### src/rtl/vdp_bus_pkg.sv
// Shared types and constants for the VDP host-bus bridge.
package vdp_bus_pkg;

   typedef enum logic [1:0] {
      IDLE   = 2'd0,
      ISSUE  = 2'd1,
      RDWAIT = 2'd2,
      HOLD   = 2'd3
   } bridge_state_e;

   localparam logic [1:0] PORT_VRAM = 2'd0;
   localparam logic [1:0] PORT_CTRL = 2'd1;
   localparam logic [1:0] PORT_PAL  = 2'd2;
   localparam logic [1:0] PORT_IND  = 2'd3;

endpackage

### src/rtl/strobe_filter.sv
// Synchroniser plus N-sample level filter for one active-low host strobe.
module strobe_filter #(
   parameter int SYNC_STAGES = 2,
   parameter int FILTER_LEN  = 3
) (
   input  logic clk,
   input  logic reset_n,
   input  logic strobe_n,
   output logic filt_n
);

   localparam int CW = (FILTER_LEN > 1) ? $clog2(FILTER_LEN) : 1;
   localparam logic [CW-1:0] CNT_RELOAD = CW'(FILTER_LEN - 1);

   // The filter register itself is the final synchroniser stage, so only
   // SYNC_STAGES-1 plain flops precede it.
   logic [SYNC_STAGES-2:0] sync_q, sync_d;
   logic                   filt_q, filt_d;
   logic [CW-1:0]          cnt_q, cnt_d;
   logic                   sample;

   always_comb begin
      sync_d[0] = strobe_n;
      for (int i = 1; i < SYNC_STAGES - 1; i++) begin
         sync_d[i] = sync_q[i-1];
      end
      sample = sync_q[SYNC_STAGES-2];
      filt_d = filt_q;
      cnt_d  = CNT_RELOAD;
      if (sample != filt_q) begin
         if (cnt_q == '0) begin
            filt_d = sample;
         end else begin
            cnt_d = cnt_q - 1'b1;
         end
      end
   end

   always_ff @(posedge clk or negedge reset_n) begin
      if (!reset_n) begin
         sync_q <= '1;
         filt_q <= 1'b1;
         cnt_q  <= CNT_RELOAD;
      end else begin
         sync_q <= sync_d;
         filt_q <= filt_d;
         cnt_q  <= cnt_d;
      end
   end

   assign filt_n = filt_q;

endmodule

### src/rtl/vdp_cpu_bridge.sv
// Host-bus front end: deglitched strobes in, one req/wrt transaction per host access out.
//  state  | meaning
//  IDLE   | waiting for exactly one filtered strobe
//  ISSUE  | req pulse on the bus this cycle
//  RDWAIT | read latency timer running, vdp_dbi captured at terminal count
//  HOLD   | access done, waiting for both strobes to release
module vdp_cpu_bridge
   import vdp_bus_pkg::*;
#(
   parameter int SYNC_STAGES = 2,
   parameter int FILTER_LEN  = 3,
   parameter int READ_LAT    = 1
) (
   input  logic       clk,
   input  logic       reset_n,
   input  logic       csr_n,
   input  logic       csw_n,
   input  logic [1:0] mode,
   input  logic [7:0] cd_i,
   input  logic [7:0] vdp_dbi,
   output logic       req,
   output logic       wrt,
   output logic [1:0] adr,
   output logic [7:0] dbo,
   output logic [7:0] cd_o,
   output logic       cd_oe,
   output logic       conflict
);

   localparam int LW = (READ_LAT > 1) ? $clog2(READ_LAT) : 1;
   localparam logic [LW-1:0] LAT_RELOAD = LW'(READ_LAT - 1);

   logic          rd_filt_n, wr_filt_n, rd_act, wr_act;
   logic [1:0]    mode_sync_q [SYNC_STAGES];
   logic [1:0]    mode_sync_d [SYNC_STAGES];
   logic [7:0]    cd_sync_q   [SYNC_STAGES];
   logic [7:0]    cd_sync_d   [SYNC_STAGES];

   bridge_state_e state_q, state_d;
   logic          req_q, req_d, wrt_q, wrt_d, cd_oe_q, cd_oe_d;
   logic          conflict_q, conflict_d, rd_q, rd_d, cap_q, cap_d;
   logic [1:0]    adr_q, adr_d;
   logic [7:0]    dbo_q, dbo_d, cd_o_q, cd_o_d;
   logic [LW-1:0] lat_q, lat_d;

   strobe_filter #(.SYNC_STAGES(SYNC_STAGES), .FILTER_LEN(FILTER_LEN)) u_rd_filt (
      .clk(clk), .reset_n(reset_n), .strobe_n(csr_n), .filt_n(rd_filt_n));
   strobe_filter #(.SYNC_STAGES(SYNC_STAGES), .FILTER_LEN(FILTER_LEN)) u_wr_filt (
      .clk(clk), .reset_n(reset_n), .strobe_n(csw_n), .filt_n(wr_filt_n));

   assign rd_act = ~rd_filt_n;
   assign wr_act = ~wr_filt_n;

   // Same depth as the strobe path so mode/cd line up with the filtered edge.
   always_comb begin
      mode_sync_d[0] = mode;
      cd_sync_d[0]   = cd_i;
      for (int i = 1; i < SYNC_STAGES; i++) begin
         mode_sync_d[i] = mode_sync_q[i-1];
         cd_sync_d[i]   = cd_sync_q[i-1];
      end
   end

   always_comb begin
      state_d    = state_q;
      req_d      = 1'b0;
      wrt_d      = 1'b0;
      conflict_d = 1'b0;
      adr_d      = adr_q;
      dbo_d      = dbo_q;
      cd_o_d     = cd_o_q;
      rd_d       = rd_q;
      cap_d      = cap_q;
      lat_d      = lat_q;
      case (state_q)
         IDLE: begin
            if (rd_act && wr_act) begin
               conflict_d = 1'b1;
               rd_d       = 1'b0;
               state_d    = HOLD;
            end else if (rd_act || wr_act) begin
               req_d   = 1'b1;
               wrt_d   = wr_act;
               adr_d   = mode_sync_q[SYNC_STAGES-1];
               if (wr_act) dbo_d = cd_sync_q[SYNC_STAGES-1];
               rd_d    = rd_act;
               cap_d   = 1'b0;
               lat_d   = LAT_RELOAD;
               state_d = ISSUE;
            end
         end
         ISSUE, RDWAIT: begin
            if (!rd_q || cap_q) begin
               state_d = HOLD;
            end else begin
               state_d = RDWAIT;
               if (lat_q == '0) begin
                  cd_o_d = vdp_dbi;
                  cap_d  = 1'b1;
               end else begin
                  lat_d = lat_q - 1'b1;
               end
            end
         end
         HOLD: begin
            if (!rd_act && !wr_act) state_d = IDLE;
         end
         default: state_d = IDLE;
      endcase
      // Bus drive starts the cycle after capture and ends on leaving HOLD.
      cd_oe_d = rd_d && cap_q && ((state_d == RDWAIT) || (state_d == HOLD));
   end

   always_ff @(posedge clk or negedge reset_n) begin
      if (!reset_n) begin
         for (int i = 0; i < SYNC_STAGES; i++) begin
            mode_sync_q[i] <= '0;
            cd_sync_q[i]   <= '0;
         end
         state_q    <= IDLE;
         req_q      <= 1'b0;
         wrt_q      <= 1'b0;
         conflict_q <= 1'b0;
         adr_q      <= '0;
         dbo_q      <= '0;
         cd_o_q     <= '0;
         cd_oe_q    <= 1'b0;
         rd_q       <= 1'b0;
         cap_q      <= 1'b0;
         lat_q      <= '0;
      end else begin
         mode_sync_q <= mode_sync_d;
         cd_sync_q   <= cd_sync_d;
         state_q     <= state_d;
         req_q       <= req_d;
         wrt_q       <= wrt_d;
         conflict_q  <= conflict_d;
         adr_q       <= adr_d;
         dbo_q       <= dbo_d;
         cd_o_q      <= cd_o_d;
         cd_oe_q     <= cd_oe_d;
         rd_q        <= rd_d;
         cap_q       <= cap_d;
         lat_q       <= lat_d;
      end
   end

   assign req      = req_q;
   assign wrt      = wrt_q;
   assign adr      = adr_q;
   assign dbo      = dbo_q;
   assign cd_o     = cd_o_q;
   assign cd_oe    = cd_oe_q;
   assign conflict = conflict_q;

endmodule

### config.mk
export PLATFORM = asap7
export DESIGN_NAME = vdp_cpu_bridge
export DESIGN_NICKNAME = d
export VERILOG_FILES = /design/src/rtl/vdp_bus_pkg.sv /design/src/rtl/strobe_filter.sv /design/src/rtl/vdp_cpu_bridge.sv
export SDC_FILE = /design/constraint.sdc
export NUM_CORES = 1
export LEC_CHECK = 0
export ABC_CLOCK_PERIOD_IN_PS = 180
export BUFFER_PORTS_ARGS = -buffer_cell BUFx2_ASAP7_75t_R
export CORE_MARGIN = 1.2
export CORE_UTILIZATION = 55
export CORNER = BC
export DETAILED_ROUTE_END_ITERATION = 16
export HOLD_SLACK_MARGIN = 6.0
export PLACE_DENSITY = 0.8
export SYNTH_ARGS = -nofsm -noshare
export SYNTH_HDL_FRONTEND = slang
export SYNTH_HIERARCHICAL = 1
export SYNTH_MINIMUM_KEEP_SIZE = 0
export SYNTH_SLANG_ARGS = --single-unit
### constraint.sdc
# times in ps, capacitances in fF
create_clock -name clk -period 180 [get_ports clk]
set_clock_uncertainty 20 [all_clocks]
set_input_delay 18 -clock clk [delete_from_list [all_inputs] [get_ports clk]]
set_output_delay 18 -clock clk [all_outputs]
set_load 1 [all_outputs]
### asap7_excerpts/config.mk
# Excerpt of asap7/config.mk
# The design's config.mk overrides what is set with ?=.
export DONT_USE_CELLS          = *x1p*_ASAP7* *xp*_ASAP7*
export DONT_USE_CELLS          += SDF* ICG*
export IO_PLACER_H             ?= M4
export IO_PLACER_V             ?= M5
export MIN_ROUTING_LAYER       ?= M2
export MIN_CLK_ROUTING_LAYER   ?= M4
export MAX_ROUTING_LAYER       ?= M7
### asap7_excerpts/tech.lef
# Excerpt of asap7/lef/asap7_tech_1x_201209.lef
LAYER M1
  TYPE ROUTING ;
  DIRECTION VERTICAL ;
  PITCH 0.036 ;
  WIDTH 0.018 ;
END M1
LAYER M2
  TYPE ROUTING ;
  DIRECTION HORIZONTAL ;
  WIDTH 0.018 ;
  PITCH 0.045 0.036 ;
END M2
LAYER M3
  TYPE ROUTING ;
  DIRECTION VERTICAL ;
  PITCH 0.036 ;
  WIDTH 0.018 ;
END M3
LAYER M4
  TYPE ROUTING ;
  DIRECTION HORIZONTAL ;
  PITCH 0.048 ;
  WIDTH 0.024 ;
END M4
LAYER M5
  TYPE ROUTING ;
  DIRECTION VERTICAL ;
  PITCH 0.048 ;
  WIDTH 0.024 ;
END M5
LAYER M6
  TYPE ROUTING ;
  DIRECTION HORIZONTAL ;
  PITCH 0.064 ;
  WIDTH 0.032 ;
END M6
LAYER M7
  TYPE ROUTING ;
  DIRECTION VERTICAL ;
  PITCH 0.064 ;
  WIDTH 0.032 ;
  TYPE ROUTING ;
  DIRECTION VERTICAL ;
END M7
# Excerpt of asap7/lef/asap7sc7p5t_28_R_1x_220121a.lef
SITE asap7sc7p5t
  CLASS CORE ;
  SIZE 0.054 BY 0.270 ;
END asap7sc7p5t
### asap7_excerpts/setRC.tcl
# Excerpt of asap7/setRC.tcl
# kohm/um and fF/um, for estimates until the routed wires are extracted.
set_layer_rc -layer M2 -resistance 4.62311E-02 -capacitance 1.84542E-01
set_layer_rc -layer M3 -resistance 3.63251E-02 -capacitance 1.53955E-01
set_layer_rc -layer M4 -resistance 2.03083E-02 -capacitance 1.89434E-01
set_layer_rc -layer M5 -resistance 1.93005E-02 -capacitance 1.71593E-01
set_layer_rc -layer M6 -resistance 1.18619E-02 -capacitance 1.76146E-01
set_layer_rc -layer M7 -resistance 1.25311E-02 -capacitance 1.47030E-01
set_wire_rc -signal -resistance 3.23151E-02 -capacitance 1.73323E-01
set_wire_rc -clock -resistance 5.13971E-02 -capacitance 1.44549E-01
### asap7_excerpts/cells.lib
/* Parts of the Liberty data used for synthesis and timing (excerpt, values as in the source). It
   holds, for a selection of cell families, the type with the most instances after synthesis of the
   first run. It also covers part of the worst setup path after synthesis of the first run. Some of
   that path's arcs have their delay table, in full. The other tables are samples, cut to their
   first index points. All files have the units and conditions of the first. Everything else is left
   out. */
/* asap7/lib/NLDM/asap7sc7p5t_AO_RVT_FF_nldm_211120.lib.gz */
library (asap7sc7p5t_AO_RVT_FF_nldm_211120) {
  delay_model : table_lookup;
  capacitive_load_unit (1,ff);
  leakage_power_unit : "1pW";
  time_unit : "1ps";
  voltage_unit : "1V";
  nom_temperature : 0;
  nom_voltage : 0.77;
  operating_conditions (PVT_0P77V_0C) {
    process : 1;
    temperature : 0;
    voltage : 0.77;
  }
  cell (AOI21x1_ASAP7_75t_R) {
    area : 0.11664;
    leakage_power () {
      value : 80.7926;
    }
    pin (Y) {
      direction : output;
      function : "(!A1 * !B) + (!A2 * !B)";
    }
    pin (A1) {
      direction : input;
      capacitance : 1.23979;
    }
    pin (A2) {
      direction : input;
      capacitance : 1.08977;
    }
    pin (B) {
      direction : input;
      capacitance : 1.24162;
    }
  }
}
/* asap7/lib/NLDM/asap7sc7p5t_INVBUF_RVT_FF_nldm_220122.lib.gz */
library (asap7sc7p5t_INVBUF_RVT_FF_nldm_211120) {
  lu_table_template (delay_template_7x7_x1) {
    variable_1 : input_net_transition;
    variable_2 : total_output_net_capacitance;
  }
  cell (INVx1_ASAP7_75t_R) {
    area : 0.04374;
    leakage_power () {
      value : 32.6162;
    }
    pin (Y) {
      direction : output;
      function : "!A";
      timing () {
        related_pin : "A";
        timing_sense : negative_unate;
        timing_type : combinational;
        cell_fall (delay_template_7x7_x1) {
          index_1 ("5, 10, 20, 40, 80, 160, 320");
          index_2 ("0.72, 1.44, 2.88, 5.76, 11.52, 23.04, 46.08");
          values ( \
            "4.69356, 6.37879, 9.72935, 16.3992, 29.7051, 56.2699, 109.458", \
            "5.91043, 7.93671, 11.3697, 17.9746, 31.2557, 57.8164, 110.967", \
            "7.4414, 10.1602, 14.3589, 21.2492, 34.4354, 61.0358, 114.182", \
            "9.35102, 13.0167, 18.6943, 27.2499, 40.9069, 67.4718, 120.526", \
            "11.6061, 16.525, 24.021, 35.6269, 53.035, 80.1167, 133.667", \
            "14.0438, 20.6049, 30.6629, 45.8437, 69.4384, 104.651, 159.314", \
            "15.9662, 24.7547, 38.2493, 58.9832, 90.5531, 137.12, 207.424" \
          );
        }
      }
    }
    pin (A) {
      direction : input;
      capacitance : 0.683716;
    }
  }
}
/* asap7/lib/NLDM/asap7sc7p5t_SIMPLE_RVT_FF_nldm_211120.lib.gz */
library (asap7sc7p5t_SIMPLE_RVT_FF_nldm_250407) {
  lu_table_template (delay_template_7x7) {
    variable_1 : input_net_transition;
    variable_2 : total_output_net_capacitance;
  }
  cell (AND4x1_ASAP7_75t_R) {
    area : 0.10206;
    pin (Y) {
      direction : output;
      function : "(A * B * C * D)";
      timing () {
        related_pin : "D";
        timing_sense : positive_unate;
        timing_type : combinational;
        cell_rise (delay_template_7x7) {
          index_1 ("5, 10, 20, 40, 80, 160, 320");
          index_2 ("0.72, 1.44, 2.88, 5.76, 11.52, 23.04, 46.08");
          values ( \
            "21.5407, 24.4278, 29.2699, 37.665, 53.196, 83.5155, 143.911", \
            "22.1376, 25.022, 29.858, 38.2563, 53.791, 84.1086, 144.489", \
            "23.1777, 26.0617, 30.894, 39.2961, 54.8279, 85.1505, 145.556", \
            "24.6138, 27.5692, 32.4811, 40.9674, 56.5559, 86.8762, 147.269", \
            "26.7493, 29.7651, 34.758, 43.3363, 59.0565, 89.5232, 149.919", \
            "29.9204, 33.1069, 38.3001, 47.0652, 62.9146, 93.4259, 153.977", \
            "34.1975, 37.717, 43.3561, 52.6223, 68.9572, 99.7136, 160.329" \
          );
        }
      }
    }
    pin (A) {
      direction : input;
      capacitance : 0.65759;
    }
    pin (B) {
      direction : input;
      capacitance : 0.613859;
    }
    pin (C) {
      direction : input;
      capacitance : 0.612111;
    }
    pin (D) {
      direction : input;
      capacitance : 0.630056;
    }
  }
  cell (NAND2x1_ASAP7_75t_R) {
    area : 0.08748;
    pin (Y) {
      direction : output;
      function : "(!A) + (!B)";
      timing () {
        related_pin : "B";
        timing_sense : negative_unate;
        timing_type : combinational;
        cell_rise (delay_template_7x7) {
          index_1 ("5, 10, 20, 40, 80, 160, 320");
          index_2 ("0.72, 1.44, 2.88, 5.76, 11.52, 23.04, 46.08");
          values ( \
            "6.22961, 8.31209, 12.2772, 19.9626, 35.14, 65.3641, 125.764", \
            "7.80387, 9.91639, 13.8902, 21.6295, 36.8554, 67.1283, 127.512", \
            "10.0462, 12.84, 17.2648, 25.0184, 40.2995, 70.6058, 131.058", \
            "13.3297, 16.99, 22.7989, 31.8865, 47.2529, 77.6117, 138.115", \
            "18.2496, 23.0692, 30.6842, 42.7136, 61.0688, 91.7357, 152.261", \
            "25.8527, 32.0535, 42.1948, 58.0262, 82.2779, 119.461, 180.477", \
            "38.1517, 46.3585, 59.5284, 80.5217, 112.785, 161.697, 236.168" \
          );
        }
      }
    }
    pin (A) {
      direction : input;
      capacitance : 1.07898;
    }
    pin (B) {
      direction : input;
      capacitance : 1.08055;
    }
  }
}
/* asap7/lib/NLDM/asap7sc7p5t_SEQ_RVT_FF_nldm_220123.lib */
library (asap7sc7p5t_SEQ_RVT_FF_nldm_220123) {
  power_lut_template (passive_power_template_7x1) {
    variable_1 : input_transition_time;
  }
  cell (DFFASRHQNx1_ASAP7_75t_R) {
    area : 0.37908;
    leakage_power () {
      value : 190.671;
    }
    pin (QN) {
      direction : output;
      function : "IQN";
    }
    pin (CLK) {
      direction : input;
      capacitance : 0.503152;
      internal_power () {
        when : "(!D * !RESETN * !SETN * !QN)";
        rise_power (passive_power_template_7x1) {
          index_1 ("5, 10");
          values ( \
            "0.3345, 0.32966" \
          );
        }
      }
    }
    pin (D) {
      direction : input;
      capacitance : 0.623429;
    }
    pin (RESETN) {
      direction : input;
      capacitance : 0.802909;
    }
    pin (SETN) {
      direction : input;
      capacitance : 1.16446;
    }
    ff (IQN,IQNN) {
      clear : "!SETN";
      clocked_on : "CLK";
      next_state : "!D";
      preset : "!RESETN";
    }
  }
}
# After elaboration in Yosys (flattened, before gate mapping)

Cells that the tools add are included.
W data, S select, Z words.

Equal/unequal tests: 11
Bitwise gates (word level): 5
Add/sub/neg operators: 3
Muxes and demuxes: 28
Reduce and logical (&&, ||, !) cells: 20

Operators by type and width:

| operator              | number |
|---|---|
| $mux W1               | 18 |
| $mux W2               | 7 |
| $eq A2 B2 Y1 const B  | 4 |
| $ne A2 B2 Y1 const B  | 4 |
| $reduce_and A4 Y1     | 2 |
| $logic_not A2 Y1      | 3 |
| $pmux W2 S3           | 1 |
| $reduce_and A3 Y1     | 2 |
| $not A1 Y1            | 5 |
| $reduce_and A5 Y1     | 1 |
| $logic_and A1 B1 Y1   | 4 |
| $pmux W1 S2           | 2 |
| $reduce_and A2 Y1     | 2 |
| $sub A2 B1 Y2 const B | 2 |
| $logic_or A1 B1 Y1    | 3 |
| $eq A2 B1 Y1 const B  | 1 |
| $ne A1 B1 Y1          | 2 |
| $reduce_bool A2 Y1    | 1 |
| $reduce_or A2 Y1      | 1 |
| $logic_not A1 Y1      | 1 |
| $sub A1 B1 Y1 const B | 1 |

Bits of input ports: 22
Output and inout port bits: 22
Word-level logic and storage cells: 88
Flip-flop bits (word level): 55

# Logic depth before layout (Yosys ltp)

Gate-level depths: netlist of the first run.

Depth after elaboration: 8
Gate-level depth with buffers: 5
Depth with buffers taken out: 4

# Modules after synthesis

The synthesis of the first run kept the hierarchy.

Modules (own cells, without submodules):

| module         | cells each | area an instance (µm²) | seq. area each (µm²) | instances |
|---|---|---|---|---|
| vdp_cpu_bridge | 148        | 25.763                 | 17.438               | 1 |
| strobe_filter  | 14         | 2.464                  | 1.516                | 2 |

# Worst setup path before layout of the first run

No wires, ideal clock.

Path type: reg-to-reg
Start: reg u_rd_filt.filt_q, in the netlist u_rd_filt/filt_n
End: reg cd_oe_q, in the netlist cd_oe
Data arrival time: 133.1 ps
Slack: 11.9 ps
Required time: 145.0 ps
Buffers on the path: 1
Cell stages (with the launch flop): 6
Clock period less this slack: 168.1 ps
Setup time: 15.0 ps
Cell sequence: DFFASRHQNx1 INVx1 BUFx3 NAND2x1 OR3x1 AND4x1

Cells in the longest elaborated chain, start to end: 8
Elaborated cells between the ends (all ways): 16
Classes of those cells: 2 x eq/ne; 7 x mux; 1 x bitwise; 6 x reduce/logical

RTL lines:

| what                    | line                  | RTL |
|---|---|---|
| from (decl)             | strobe_filter.sv:18   | `logic filt_q, filt_d;` |
| from (signal assigned)  | strobe_filter.sv:46   | `filt_q <= filt_d;` |
| $not A1 Y1              | vdp_cpu_bridge.sv:51  | `assign rd_act = ~rd_filt_n;` |
| $logic_or A1 B1 Y1      | vdp_cpu_bridge.sv:81  | `end else if (rd_act \|\| wr_act) begin` |
| $mux W2                 | vdp_cpu_bridge.sv:81  |  |
| $mux W2                 | vdp_cpu_bridge.sv:77  | `if (rd_act && wr_act) begin` |
| $pmux W2 S3             | vdp_cpu_bridge.sv:75  | `case (state_q)` |
| $eq A2 B2 Y1            | vdp_cpu_bridge.sv:111 | `cd_oe_d = rd_d && cap_q && ((state_d == RDWAIT) \|\| (state_d == HOLD));` |
| $logic_or A1 B1 Y1      | vdp_cpu_bridge.sv:111 |  |
| $logic_and A1 B1 Y1 (*) | vdp_cpu_bridge.sv:111 |  |
| named net cd_oe_d       | vdp_cpu_bridge.sv:40  | `logic req_q, req_d, wrt_q, wrt_d, cd_oe_q, cd_oe_d;` |
| to (signal assigned)    | vdp_cpu_bridge.sv:141 | `cd_oe_q <= cd_oe_d;` |
| to (decl)               | vdp_cpu_bridge.sv:40  |  |

Mark *: on every way through the listed nets, which the timed path passes. The rest lies on a longest branch.
A chain may end at the register's enable or synchronous reset.

# Worst setup path after layout of the first run

Start: reg state_q[1]
End: reg cd_o_q[6], in the netlist cd_o[6]

Cells in the longest elaborated chain, start to end: 3
Elaborated cells between the ends (all ways): 4
Classes of those cells: 2 x eq/ne; 2 x reduce/logical

RTL lines:

| what                                                | line                  | RTL |
|---|---|---|
| from (decl)                                         | vdp_cpu_bridge.sv:39  | `bridge_state_e state_q, state_d;` |
| from (signal assigned)                              | vdp_cpu_bridge.sv:134 | `state_q <= state_d;` |
| $eq A2 B1 Y1 / $eq A2 B2 Y1 (equally long branches) | vdp_cpu_bridge.sv:75  |  |
| $reduce_or A2 Y1 (*)                                | vdp_cpu_bridge.sv:75  |  |
| $reduce_and A3 Y1 (no source line) (*)              | n/a                   |  |
| to (signal assigned)                                | vdp_cpu_bridge.sv:140 | `cd_o_q <= cd_o_d;` |
| to (decl)                                           | vdp_cpu_bridge.sv:43  | `logic [7:0] dbo_q, dbo_d, cd_o_q, cd_o_d;` |

Mark *: on every way between the ends. The rest lies on a longest branch, timed or not.

# Cells and area after synthesis of the first run, for the excerpt's cell types

Cells by type:

| cell                          | number | area (µm²) |
|---|---|---|
| DFFASRHQNx1                   | 54     | 20.470 |
| INVx1                         | 45     | 1.968 |
| AOI21x1                       | 15     | 1.750 |
| AND4x1                        | 9      | 0.919 |
| NAND2x1                       | 7      | 0.612 |
| types not in the excerpt (16) | 46     | 4.972 |
| total                         | 176    | 30.691 |

# Worst setup path after synthesis of the first run, arc by arc

No wires, ideal clock.

Path type: reg-to-reg
Launch clock arrival: 0.0 ps

Arc by arc:

| cell        | arc       | edge in and out | input transition (ps) | load (fF) | arc delay (ps) |
|---|---|---|---|---|---|
| DFFASRHQNx1 | CLK to QN | rise to rise    | 0.0                   | 3.61      | 47.2 |
| INVx1       | A to Y    | rise to fall    | 31.6                  | 2.45      | 15.4 |
| BUFx3       | A to Y    | fall to fall    | 19.1                  | 7.00      | 21.9 |
| NAND2x1     | B to Y    | fall to rise    | 14.9                  | 1.28      | 10.8 |
| OR3x1       | C to Y    | rise to rise    | 18.2                  | 1.27      | 15.9 |
| AND4x1      | D to Y    | rise to rise    | 10.4                  | 0.62      | 21.8 |

Data arrival time: 133.1 ps
Required time: 145.0 ps
Slack: 11.9 ps

==> results of run 1 <==
## registers in the layout, indices dropped and copies added, names as in the netlist, 8 cells and up
register / cells
cd_o: 8
dbo: 8
cd_sync_d: 8
cd_sync_q: 8
## kinds of logic (layout without fill, tap and decap cells)
logic type             Yosys count  count (layout)  share of synthesized area (%)
AND/OR/NAND/NOR                 36              36                           12.2
XOR/XNOR                         6               6                           3.23
AO/OA/AOI/OAI                   27              27                           9.69
buffers and inverters           50             190                           7.74
other                            3              54                          0.428
flip-flops                      54              54                           66.7
## how the worst max path moves through the flow
stage | depth (start not counted) | start | slack (ps) | to
final | 3 | state_q[1]$_DFF_PN0_ | 3 | cd_o[6]$_DFFE_PN0P_
after floorplan | 5 | u_rd_filt/filt_n$_DFFE_PN1P_ | 12 | cd_oe$_DFF_PN0_
after global routing | 3 | state_q[1]$_DFF_PN0_ | 0.1 | cd_o[1]$_DFFE_PN0P_
after detailed placement | 3 | state_q[1]$_DFF_PN0_ | 8 | cd_o[2]$_DFFE_PN0P_
after CTS | 3 | state_q[1]$_DFF_PN0_ | 0.9 | cd_o[1]$_DFFE_PN0P_
after global placement | 3 | state_q[1]$_DFF_PN0_ | 10 | cd_o[3]$_DFFE_PN0P_
## through the flow
step	util, %	power, mW
3_3_place_gp	70.3	1.26
5_1_grt	83.8	1.59
6_report	83.8	1.54
4_1_cts	83.6	1.52
3_5_place_dp	70.3	1.28
2_1_floorplan	-	1.11
## cells in the mapped netlist
cell | count | area, µm²
OA21x2 | 5 | 0.510
AND2x2 | 2 | 0.175
AND4x1 | 9 | 0.919
XOR2x2 | 4 | 0.642
TIEHIx1 | 3 | 0.131
NOR2x1 | 1 | 0.0875
BUFx3 | 3 | 0.262
INVx1 | 45 | 1.97
NAND2x1 | 7 | 0.612
AND3x1 | 4 | 0.350
AO21x1 | 1 | 0.0875
DFFASRHQNx1 | 54 | 20.5
AND3x2 | 2 | 0.204
XOR2x1 | 2 | 0.350
NAND3x2 | 1 | 0.292
OR3x1 | 2 | 0.175
AND4x2 | 8 | 0.933
BUFx2 | 2 | 0.146
AOI21x1 | 15 | 1.75
OAI21x1 | 1 | 0.117
AO21x2 | 5 | 0.510
## per-layer routing
layer  wire, µm  part of all wire (%)  vias up
M4           50                   8.6       37
M7            0                     0        -
M1            -                     -      865
M2          183                    31     1162
M6            0                     0        0
M3          315                    54      137
M5           33                   5.7        0
## worst max-delay path: stages, from the launching register on
cell,delay [ps]
DFFASRHQNx1,56
XOR2x2,35
NAND3x2,29
AO21x2,22
## power by group through the flow
stage,Sequential (mW),Clock (mW),Combinational [mW]
detailed placement,0.700,0,0.578
floorplan,0.688,0,0.425
global placement,0.696,0,0.569
CTS,0.686,0.218,0.618
finish,0.688,0.218,0.631
global route,0.697,0.231,0.665
## cell type report
class / instances / area share, %
Clock buffer: 6 / 1.19
Clock inverter: 2 / 0.871
Inverter: 45 / 4.35
Multi-Input combinational cell: 69 / 17.1
Sequential cell: 54 / 45.3
Tap cell: 54 / 3.48
Tie cell: 54 / 5.23
Timing Repair Buffer: 137 / 22.5
## timing repair
action	4_1_cts	5_1_grt
hold buffers	86	0
setup buffers	0	1
gates resized for setup	0	1
setup endpoints to repair	0	15
endpoints found under the hold margin	74	0
==> results by group, run 1 <==
Clock tree
  – Worst skew pair latency: ~43 ps
  – Clock root cell: BUFx2
  – CTS tree: done
  – CTS Buffer Depth: 2
  – Clock-pin slew on the worst setup and hold paths: 37 ps
  – H-tree depth: 2
  – Sink Count: 54
  – TritonCTS Buffers: 5

Yosys
  – Avg Cell Area, Syn: approximately 0.17 µm²
  – Mapped Cells: between 150 and 200
  – Flops & latches, synth: 54
  – Synth warn: 34
  – Register area share after synthesis: between 60 and 70%
  – Netlist Area Pre-Place: 30.7 µm²
  – Unique masters post-synth: 21

Status
  – Outcome: finished, final reports clean

Detailed routing
  – Routed vias/inst: around 5.2
  – Drt pass-1 iters: 4
  – Routed wire length: 582 µm
  – Post-DR wirelength/cell: between 1 and 1.5 µm
  – # DRC: 0
  – DR iter-0 viols: 40
  – ANT nets after route: 0
  – DR vias: around 2,200

Timing
  – Worst setup margin: between 3 and 4 ps
  – Final Max Tran Viols: 0
  – Final period util: a little over nine tenths
  – Worst slew pin tran: slightly below 80 ps
  – Max-slew headroom: about 76%
  – RSZ-0062 raised after global routing: false
  – Final setup viols: 0
  – Worst hold slack: between 8 and 9 ps
  – Achievable Freq: approximately 5.7 GHz
  – Hold Vio Cnt, Final: 0
  – Setup TNS: 0 ps
  – Final min period: approximately 180 ps

Die
  – Io pins: 44
  – Cell Rows: 27
  – Die Area: around 100 µm²
  – Chip height: 9.87 µm
  – Core area: ~54 µm²
  – Die Width: 9.87 µm
  – Initial Utilization: a little under three fifths

Layout
  – # diodes: 0
  – Commonest non-fill, non-tap cell in the layout: BUFx2
  – Layout cell share with drive strength beyond 1: a little under half
  – Design area: 45.2 µm²
  – Area growth, synth to finish: 47.3%
  – Layout Nets: between 300 and 400
  – Most frequent cells in the layout: BUFx2 (134), DFFASRHQNx1 (54), TIEHIx1 (54)
  – Post-Layout Cell Count: ~420
  – Final-layout fill cell count: between 200 and 250
  – Reg area: approximately 20 µm²
  – Area of the multi-input gates: a little under 8 µm²

Global route
  – First-pass GRT wire length: 972 µm
  – M2 Use GR: between 10% and 20%
  – GRT Total Usage: 7.78%
  – M4 Use GR: 2.30%
  – Vias in the first global route: 2,144
  – Most used routing layer in global routing: M3
  – GR Layer Usage M3: 16.8%
  – Gr ovfl total: 0
  – Largest net degree at the start of global routing: 31

Worst setup path
  – WP data required: ~190 ps
  – Worst r2r dst: cd_o[6]$_DFFE_PN0P_
  – Crit path kind: flip-flop to flip-flop
  – Critical path startpoint category: flip-flop
  – Critical path endpoint category: flip-flop
  – CP arrival: between 150 and 200 ps
  – Reg2reg path depth: 3
  – RR Startpoint: state_q[1]$_DFF_PN0_
  – Worst Path Max Fanout: 10
  – FF-to-FF setup slack: 3 ps

Pwr
  – Combinational group share of total power: slightly above 40%
  – Power Dens Cells: about 34,000 nW/µm²
  – Seq pwr share: approximately 45%
  – P_sw: 0.560 mW
  – Leakage power: 19.5 nW
  – Worst VDD drop: about 8.6 mV
  – Clk pwr share: approximately 14%
  – Internal Power: approximately 1 mW
  – Sw frac: roughly 36%

Run
  – MaxCap Viol Count: 0

Placed design
  – Placed Area: around 38 µm²
  – # placed instances: 326
  – DPL Wire Length: ~340 µm
  – Gpl congestion: around 0.53
  – IO buf count: 43
  – Pre-CTS WS: 7.92 ps

Worst hold path
  – Min-Delay Path Class: flip-flop to flip-flop
  – Worst Hold Launch: cd_sync_d[4]$_DFF_PN0_
  – Hold Path Cell Cnt: 1
  – Hold EP: cd_sync_q[4]$_DFF_PN0_
Note: power is estimated with default switching activity, not from simulation.
==> inputs of run 2 (changes only) <==
==> config.mk (replaced) <==
export PLATFORM = asap7
export DESIGN_NAME = vdp_cpu_bridge
export DESIGN_NICKNAME = d
export VERILOG_FILES = /design/src/rtl/vdp_bus_pkg.sv /design/src/rtl/strobe_filter.sv /design/src/rtl/vdp_cpu_bridge.sv
export SDC_FILE = /design/constraint.sdc
export NUM_CORES = 1
export LEC_CHECK = 0
export ABC_AREA = 1
export ABC_CLOCK_PERIOD_IN_PS = 160
export BUFFER_PORTS_ARGS = -buffer_cell BUFx2_ASAP7_75t_R
export CORE_MARGIN = 1.2
export CORE_UTILIZATION = 50
export CORNER = BC
export DETAILED_ROUTE_END_ITERATION = 16
export HOLD_SLACK_MARGIN = 6.0
export PLACE_DENSITY = 0.76
export SYNTH_ARGS = -nofsm -noshare
export SYNTH_HDL_FRONTEND = slang
export SYNTH_SLANG_ARGS = --single-unit
==> constraint.sdc (replaced) <==
# times in ps, capacitances in fF
create_clock -name clk -period 160 [get_ports clk]
set_clock_uncertainty 20 [all_clocks]
set_input_delay 16 -clock clk [delete_from_list [all_inputs] [get_ports clk]]
set_output_delay 16 -clock clk [all_outputs]
set_load 1 [all_outputs]
==> run 2 against run 1 <==
  * The flow now finishes with violations (negative setup slack)
  * Sequential cell count unchanged
  * Register-to-register slack got worse by 15 ps
  * Core utilization is 0.57 points higher
  * Clock-buffer cell count shrank 1
  * Total power up 32%
  * Wire length rose by 34%
  * Critical path type unchanged
==> results by group, run 2 <==
Status
  – Outcome: complete, but fails checks
  – Failing checks: negative setup slack

Die
  – Chip height: 10.5 µm
  – Initial Utilization: between 50% and 60%
  – Cell Rows: 29
  – Core area: between 60 and 70 µm²
  – Die Width: approximately 11 µm
  – Io pins: between 40 and 50
  – Die Area: between 100 and 150 µm²

Placed design
  – Placed Area: around 42 µm²
  – Gpl congestion: 0.539
  – IO buf count: 43
  – DPL Wire Length: between 300 and 400 µm

Layout
  – Area growth, synth to finish: 61.8%
  – Layout Nets: between 400 and 500
  – # diodes: 0
  – Reg area: approximately 20 µm²
  – Design area: 53.2 µm²
  – Final-layout fill cell count: between 200 and 300
  – Commonest non-fill, non-tap cell in the layout: BUFx2
  – Layout cell share with drive strength beyond 1: 49.9%
  – Area of the multi-input gates: 9.86 µm²
  – Most frequent cells in the layout: BUFx2 (167), DFFASRHQNx1 (54), TIEHIx1 (54)

Worst setup path
  – Largest stage delay, worst path: about 63 ps
  – Critical path startpoint category: flip-flop
  – Critical path endpoint category: flip-flop
  – Worst path slowest cell: DFFASRHQNx1
  – Worst setup path start: state_q[1]$_DFF_PN0_
  – Critical Path, Cell by Cell: XNOR2x2 > BUFx6f > BUFx12f > OAI21x1 > OAI21x1
  – CP most frequent cell: OAI21x1
  – Worst Path Max Fanout: 6
  – WP data required: approximately 170 ps
  – RR Startpoint: state_q[1]$_DFF_PN0_
  – Crit path kind: flip-flop to flip-flop
  – CP arrival: 182 ps

Yosys
  – Share of the synthesized area in the top cell type: ~62%
  – Async SR Flop Fraction: 100%
  – Avg Cell Area, Syn: ~0.16 µm²
  – Post-synth top area cell: DFFASRHQNx1
  – Mapped Cells: 201
  – Synth area leaders: DFFASRHQNx1 (62%), INVx1 (7.9%), OAI21x1 (7.1%)
  – Flops & latches, synth: 54
  – Cell with the most instances after synthesis: INVx1
  – Unique masters post-synth: 18
  – Register area share after synthesis: between 60% and 70%
  – Synth top cells by count: INVx1 (59), DFFASRHQNx1 (54), OAI21x1 (20), NAND2x1 (17), NAND3x1 (11)
  – Synth warn: 1
  – Most used DFF post-synth: DFFASRHQNx1
  – Netlist Area Pre-Place: roughly 33 µm²

Detailed routing
  – DR vias: 2,591
  – # DRC: 0
  – Routed wire length: between 700 and 800 µm
  – Routed vias/inst: about 5
  – Post-DR wirelength/cell: ~1.5 µm
  – DR iter-0 viols: 48
  – Drt pass-1 iters: 4
  – ANT nets after route: 0

Global route
  – Largest net degree at the start of global routing: 24
  – GRT Total Usage: under 10%
  – Vias in the first global route: 2,504
  – First-pass GRT wire length: 1130 µm
  – Gr ovfl total: 0

Pwr
  – Worst VDD drop: 11.0 mV
  – Leakage power: ~26 nW
  – Power Dens Cells: around 38,000 nW/µm²

Timing
  – Worst hold slack: 12.0 ps
  – Achievable Freq: approximately 5.8 GHz
  – Final period util: 107%
  – Final min period: 172 ps
  – RSZ-0062 raised after global routing: true
  – Final Max Tran Viols: 0
  – Worst slew pin tran: between 50 and 60 ps
  – Max-slew headroom: about 83%
  – Worst setup margin: -11.8 ps
  – Hold Vio Cnt, Final: 0
  – Final setup viols: 24

Run
  – MaxCap Viol Count: 0

Clock tree
  – Clock-pin slew on the worst setup and hold paths: around 42 ps
  – CTS Buffer Depth: 2
  – CTS tree: done
  – TritonCTS Buffers: 5
  – H-tree depth: 2
  – Sink Count: 54
  – Worst skew pair latency: about 46 ps
  – Clock root cell: BUFx2

Worst hold path
  – Min-Delay Path Class: flip-flop to flip-flop
  – Worst Hold Launch: cd_sync_d[0]$_DFF_PN0_
-- run 2: cell types whose count changed after synthesis, sizes merged, moves of 4 or more --
cell | previous run | this run
NAND2 | 7 | 20
AND3 | 6 | 2
NOR2 | 1 | 11
AND4 | 17 | 0
NAND3 | 1 | 11
INV | 45 | 59
OAI21 | 1 | 20
OA21 | 5 | 0
AO21 | 6 | 10
AOI21 | 15 | 0
-- run 2: power breakdown --
part	switching, mW	internal [mW]
registers	0.0918	0.627
logic	0.519	0.539
clock network	0.186	0.0646
-- run 2: final cells by class --
type,instances,area share (%)
multi-input combinational,85,18.5
timing repair buffer,195,28.6
clock inverter,3,1.04
sequential,54,38.5
inverter,59,5.02
tie,54,4.44
clock buffer,5,0.686
tap,58,3.18
-- run 2: cells by family (layout without fill, tap and decap cells) --
| logic type | Yosys count | after routing | share of synthesized area (%) |
|---|---|---|---|
| AO/OA/AOI/OAI | 30 | 30 | 9.76 |
| XOR/XNOR | 5 | 5 | 2.44 |
| buffers and inverters | 62 | 262 | 8.97 |
| flip-flops | 54 | 54 | 62.3 |
| other | 1 | 54 | 0.133 |
| AND/OR/NAND/NOR | 49 | 50 | 16.4 |
-- run 2: critical path: cells and delay by family, from the launching register on --
family	cells	cell delay, ps
XOR/XNOR	1	29
AO/OA/AOI/OAI	2	15
buffers and inverters	2	28
flip-flops	1	63
-- run 2: layer usage --
metal / routed length, µm / track usage, %
M7: 0 / 0
M6: 0 / 0
M5: 30 / 2.88
M4: 52 / 2.08
M3: 455 / 19.0
M2: 242 / 14.6
-- run 2: repair_timing --
action                     in CTS  in global routing
setup buffers                   6                  6
hold endpoints to repair       74                  8
setup endpoints to repair      23                 31
pin swaps                      22                  8
cloned                          1                  0
hold buffers                  103                 16
resized for setup               9                  8
-- run 2: final timing paths --
check	endpoint	slack, ps	cells past startpoint
worst max-delay path	cd_o[6]$_DFFE_PN0P_	-12	5
worst min-delay path	cd_sync_q[0]$_DFF_PN0_	12	1
worst max register to register	cd_o[6]$_DFFE_PN0P_	-12	5
worst min register to register	cd_sync_q[0]$_DFF_PN0_	12	1
max in group asynchronous	dbo[5]$_DFFE_PN0P_	48	8
min in group asynchronous	conflict$_DFF_PN0_	15	7
-- run 2: through the flow --
| step | util [%] | instances | TNS, ps | total power [mW] | setup slack (ps) |
|---|---|---|---|---|---|
| 3_3_place_gp | 66.3 | 373 | -62.3 | 1.56 | -4.16 |
| 6_report | 84.4 | 513 | -179 | 2.03 | -11.8 |
| 5_1_grt | 84.4 | 513 | -260 | 2.09 | -14.9 |
| 4_1_cts | 81.3 | 491 | -120 | 1.93 | -7.60 |
| 3_5_place_dp | 66.3 | 373 | -95.3 | 1.57 | -5.76 |
| 2_1_floorplan | - | 254 | -225 | 1.29 | -18.4 |
==> inputs of run 3 (changes only) <==
--- a/config.mk
+++ b/config.mk
@@ -14,6 +14,7 @@
 export DETAILED_ROUTE_END_ITERATION = 16
 export HOLD_SLACK_MARGIN = 6.0
 export PLACE_DENSITY = 0.76
+export RECOVER_POWER = 50
 export SYNTH_ARGS = -nofsm -noshare
 export SYNTH_HDL_FRONTEND = slang
 export SYNTH_SLANG_ARGS = --single-unit
==> run 3 against run 2 <==
  * The run still ends with negative setup slack unresolved
  * Fmax decreased by 0.11%
  * Sequential cell count unchanged
  * Total power about the same
  * Clock-buffer cell count unchanged
  * First-iteration DRC count unchanged
  * Die area unchanged
  * Core utilization decreased by 0.14 points
  * Register-to-register slack about the same
  * Setup slack got worse by 0.19 ps
  * Via count increased by 0.66%
  * Design area decreased by 0.16%
  * Global-route usage unchanged
  * Largest power group unchanged
==> results by group, run 3 (synthesis results as in run 2) <==
Status
  – Outcome: complete, but fails checks
  – Failing checks: negative setup slack

Global route
  – Largest net degree at the start of global routing: 24
  – Vias in the first global route: between 2,000 and 3,000
  – Gr ovfl total: 0
  – GRT Total Usage: under 10%
  – First-pass GRT wire length: between 1000 and 1500 µm

Layout
  – Layout cell share with drive strength beyond 1: 49.9%
  – Most frequent cells in the layout: BUFx2 (169), DFFASRHQNx1 (54), TIEHIx1 (54)
  – Layout Nets: around 480
  – Commonest non-fill, non-tap cell in the layout: BUFx2
  – Design area: 53.1 µm²
  – Area growth, synth to finish: 61.6%
  – Final-layout fill cell count: 269
  – Post-Layout Cell Count: between 500 and 600
  – # diodes: 0

Worst setup path
  – Critical path startpoint category: flip-flop
  – Critical path endpoint category: flip-flop
  – WP data required: approximately 170 ps
  – CP arrival: 182 ps
  – Worst Path Max Fanout: 6
  – Crit path kind: flip-flop to flip-flop

Timing
  – Worst hold slack: 12.0 ps
  – RSZ-0062 raised after global routing: true
  – Worst setup margin: -12.0 ps
  – Max-slew headroom: 83.5%
  – Final setup viols: 24
  – Final Max Tran Viols: 0
  – Final min period: between 150 and 200 ps
  – Hold Vio Cnt, Final: 0
  – Final period util: 107%
  – Achievable Freq: between 5 and 6 GHz
  – Worst slew pin tran: roughly 53 ps

Detailed routing
  – M3 Wirelength: between 400 and 500 µm
  – WL M4: between 40 and 50 µm
  – ANT nets after route: 0
  – Post-DR wirelength/cell: 1.52 µm
  – Routed wire length: between 700 and 800 µm
  – DR vias: 2,608
  – M2 wire length: 244 µm
  – Drt pass-1 iters: 4
  – DR iter-0 viols: 48
  – Routed vias/inst: 5.08
  – # DRC: 0

Placed design
  – Placed Area: 41.8 µm²
  – # placed instances: approximately 370
  – Gpl congestion: 0.539
  – DPL Wire Length: between 300 and 400 µm
  – IO buf count: 43

Clock tree
  – Clock root cell: BUFx2
  – Sink Count: between 50 and 60
  – Worst skew pair latency: between 40 and 50 ps
  – CTS Buffer Depth: 2
  – Clock-pin slew on the worst setup and hold paths: around 42 ps
  – H-tree depth: 2
  – CTS tree: done
  – TritonCTS Buffers: 5

Pwr
  – Total power: just over 2 mW
  – Power Dens Cells: about 38,000 nW/µm²
  – Worst VDD drop: ~11 mV
  – Leakage power: approximately 25 nW

Run
  – MaxCap Viol Count: 0

Die
  – Core area: 63.0 µm²
  – Die Width: 10.5 µm
  – Die Area: approximately 110 µm²
  – Io pins: 44
  – Chip height: ~11 µm
  – Cell Rows: 29
  – Initial Utilization: approximately 52%

Worst hold path
  – Min-Delay Path Class: flip-flop to flip-flop
## run 3: timing repair
| action | in CTS | in global routing |
|---|---|---|
| resized for setup | 9 | 8 |
| setup buffers | 6 | 6 |
| hold endpoints to repair | 74 | 8 |
| hold buffers | 103 | 16 |
| pin swaps | 22 | 8 |
| endpoints found under the setup margin | 23 | 31 |
| gates cloned | 1 | 0 |
## run 3: power by group
group | switching (mW) | internal [mW] | leakage [nW]
clock | 0.187 | 0.0646 | 0.496
combinational | 0.519 | 0.538 | 18.8
sequential | 0.0918 | 0.627 | 6.21
total | 0.797 | 1.23 | 25.5
## run 3: worst max-delay path, cell delays in order, from the launching register on
cell         delay [ps]
DFFASRHQNx1          63
XNOR2x2              29
BUFx6f               15
BUFx12f              13
OAI21x1               8
OAI21x1               7
## run 3: final cells by class
class                      count  area, µm²  share of cell area (%)
tap                           58       1.69                    3.19
timing repair buffer         195       15.1                    28.5
tie                           54       2.36                    4.45
inverter                      59       2.67                    5.03
clock buffer                   5      0.365                   0.687
multi-input combinational     85       9.86                    18.6
clock inverter                 3      0.554                    1.04
sequential                    54       20.5                    38.6
## run 3: final timing paths
check	start	end	slack (ps)	depth (start not counted)
min	cd_sync_d[0]$_DFF_PN0_	cd_sync_q[0]$_DFF_PN0_	12	1
max	state_q[1]$_DFF_PN0_	cd_o[6]$_DFFE_PN0P_	-12	5
min reg2reg	cd_sync_d[0]$_DFF_PN0_	cd_sync_q[0]$_DFF_PN0_	12	1
max reg2reg	state_q[1]$_DFF_PN0_	cd_o[6]$_DFFE_PN0P_	-12	5
max in group asynchronous	reset_n	u_rd_filt.cnt_q[1]$_DFF_PN1_	35	8
min in group asynchronous	reset_n	conflict$_DFF_PN0_	14	7
## run 3: through the flow
stage	TNS (ps)	setup WS [ps]	utilization [%]
global route	-260	-14.9	84.2
global placement	-62.3	-4.16	66.3
detailed placement	-95.3	-5.76	66.3
floorplan	-225	-18.4	-
finish	-183	-12.0	84.2
CTS	-120	-7.60	81.3
## run 3: metal layers
metal  part of all wire, %  GRT usage [%]
M2                      31           14.6
M3                      58           19.0
M4                     6.3           2.08
M5                     4.0           2.88
M6                       0              0
M7                       0              0
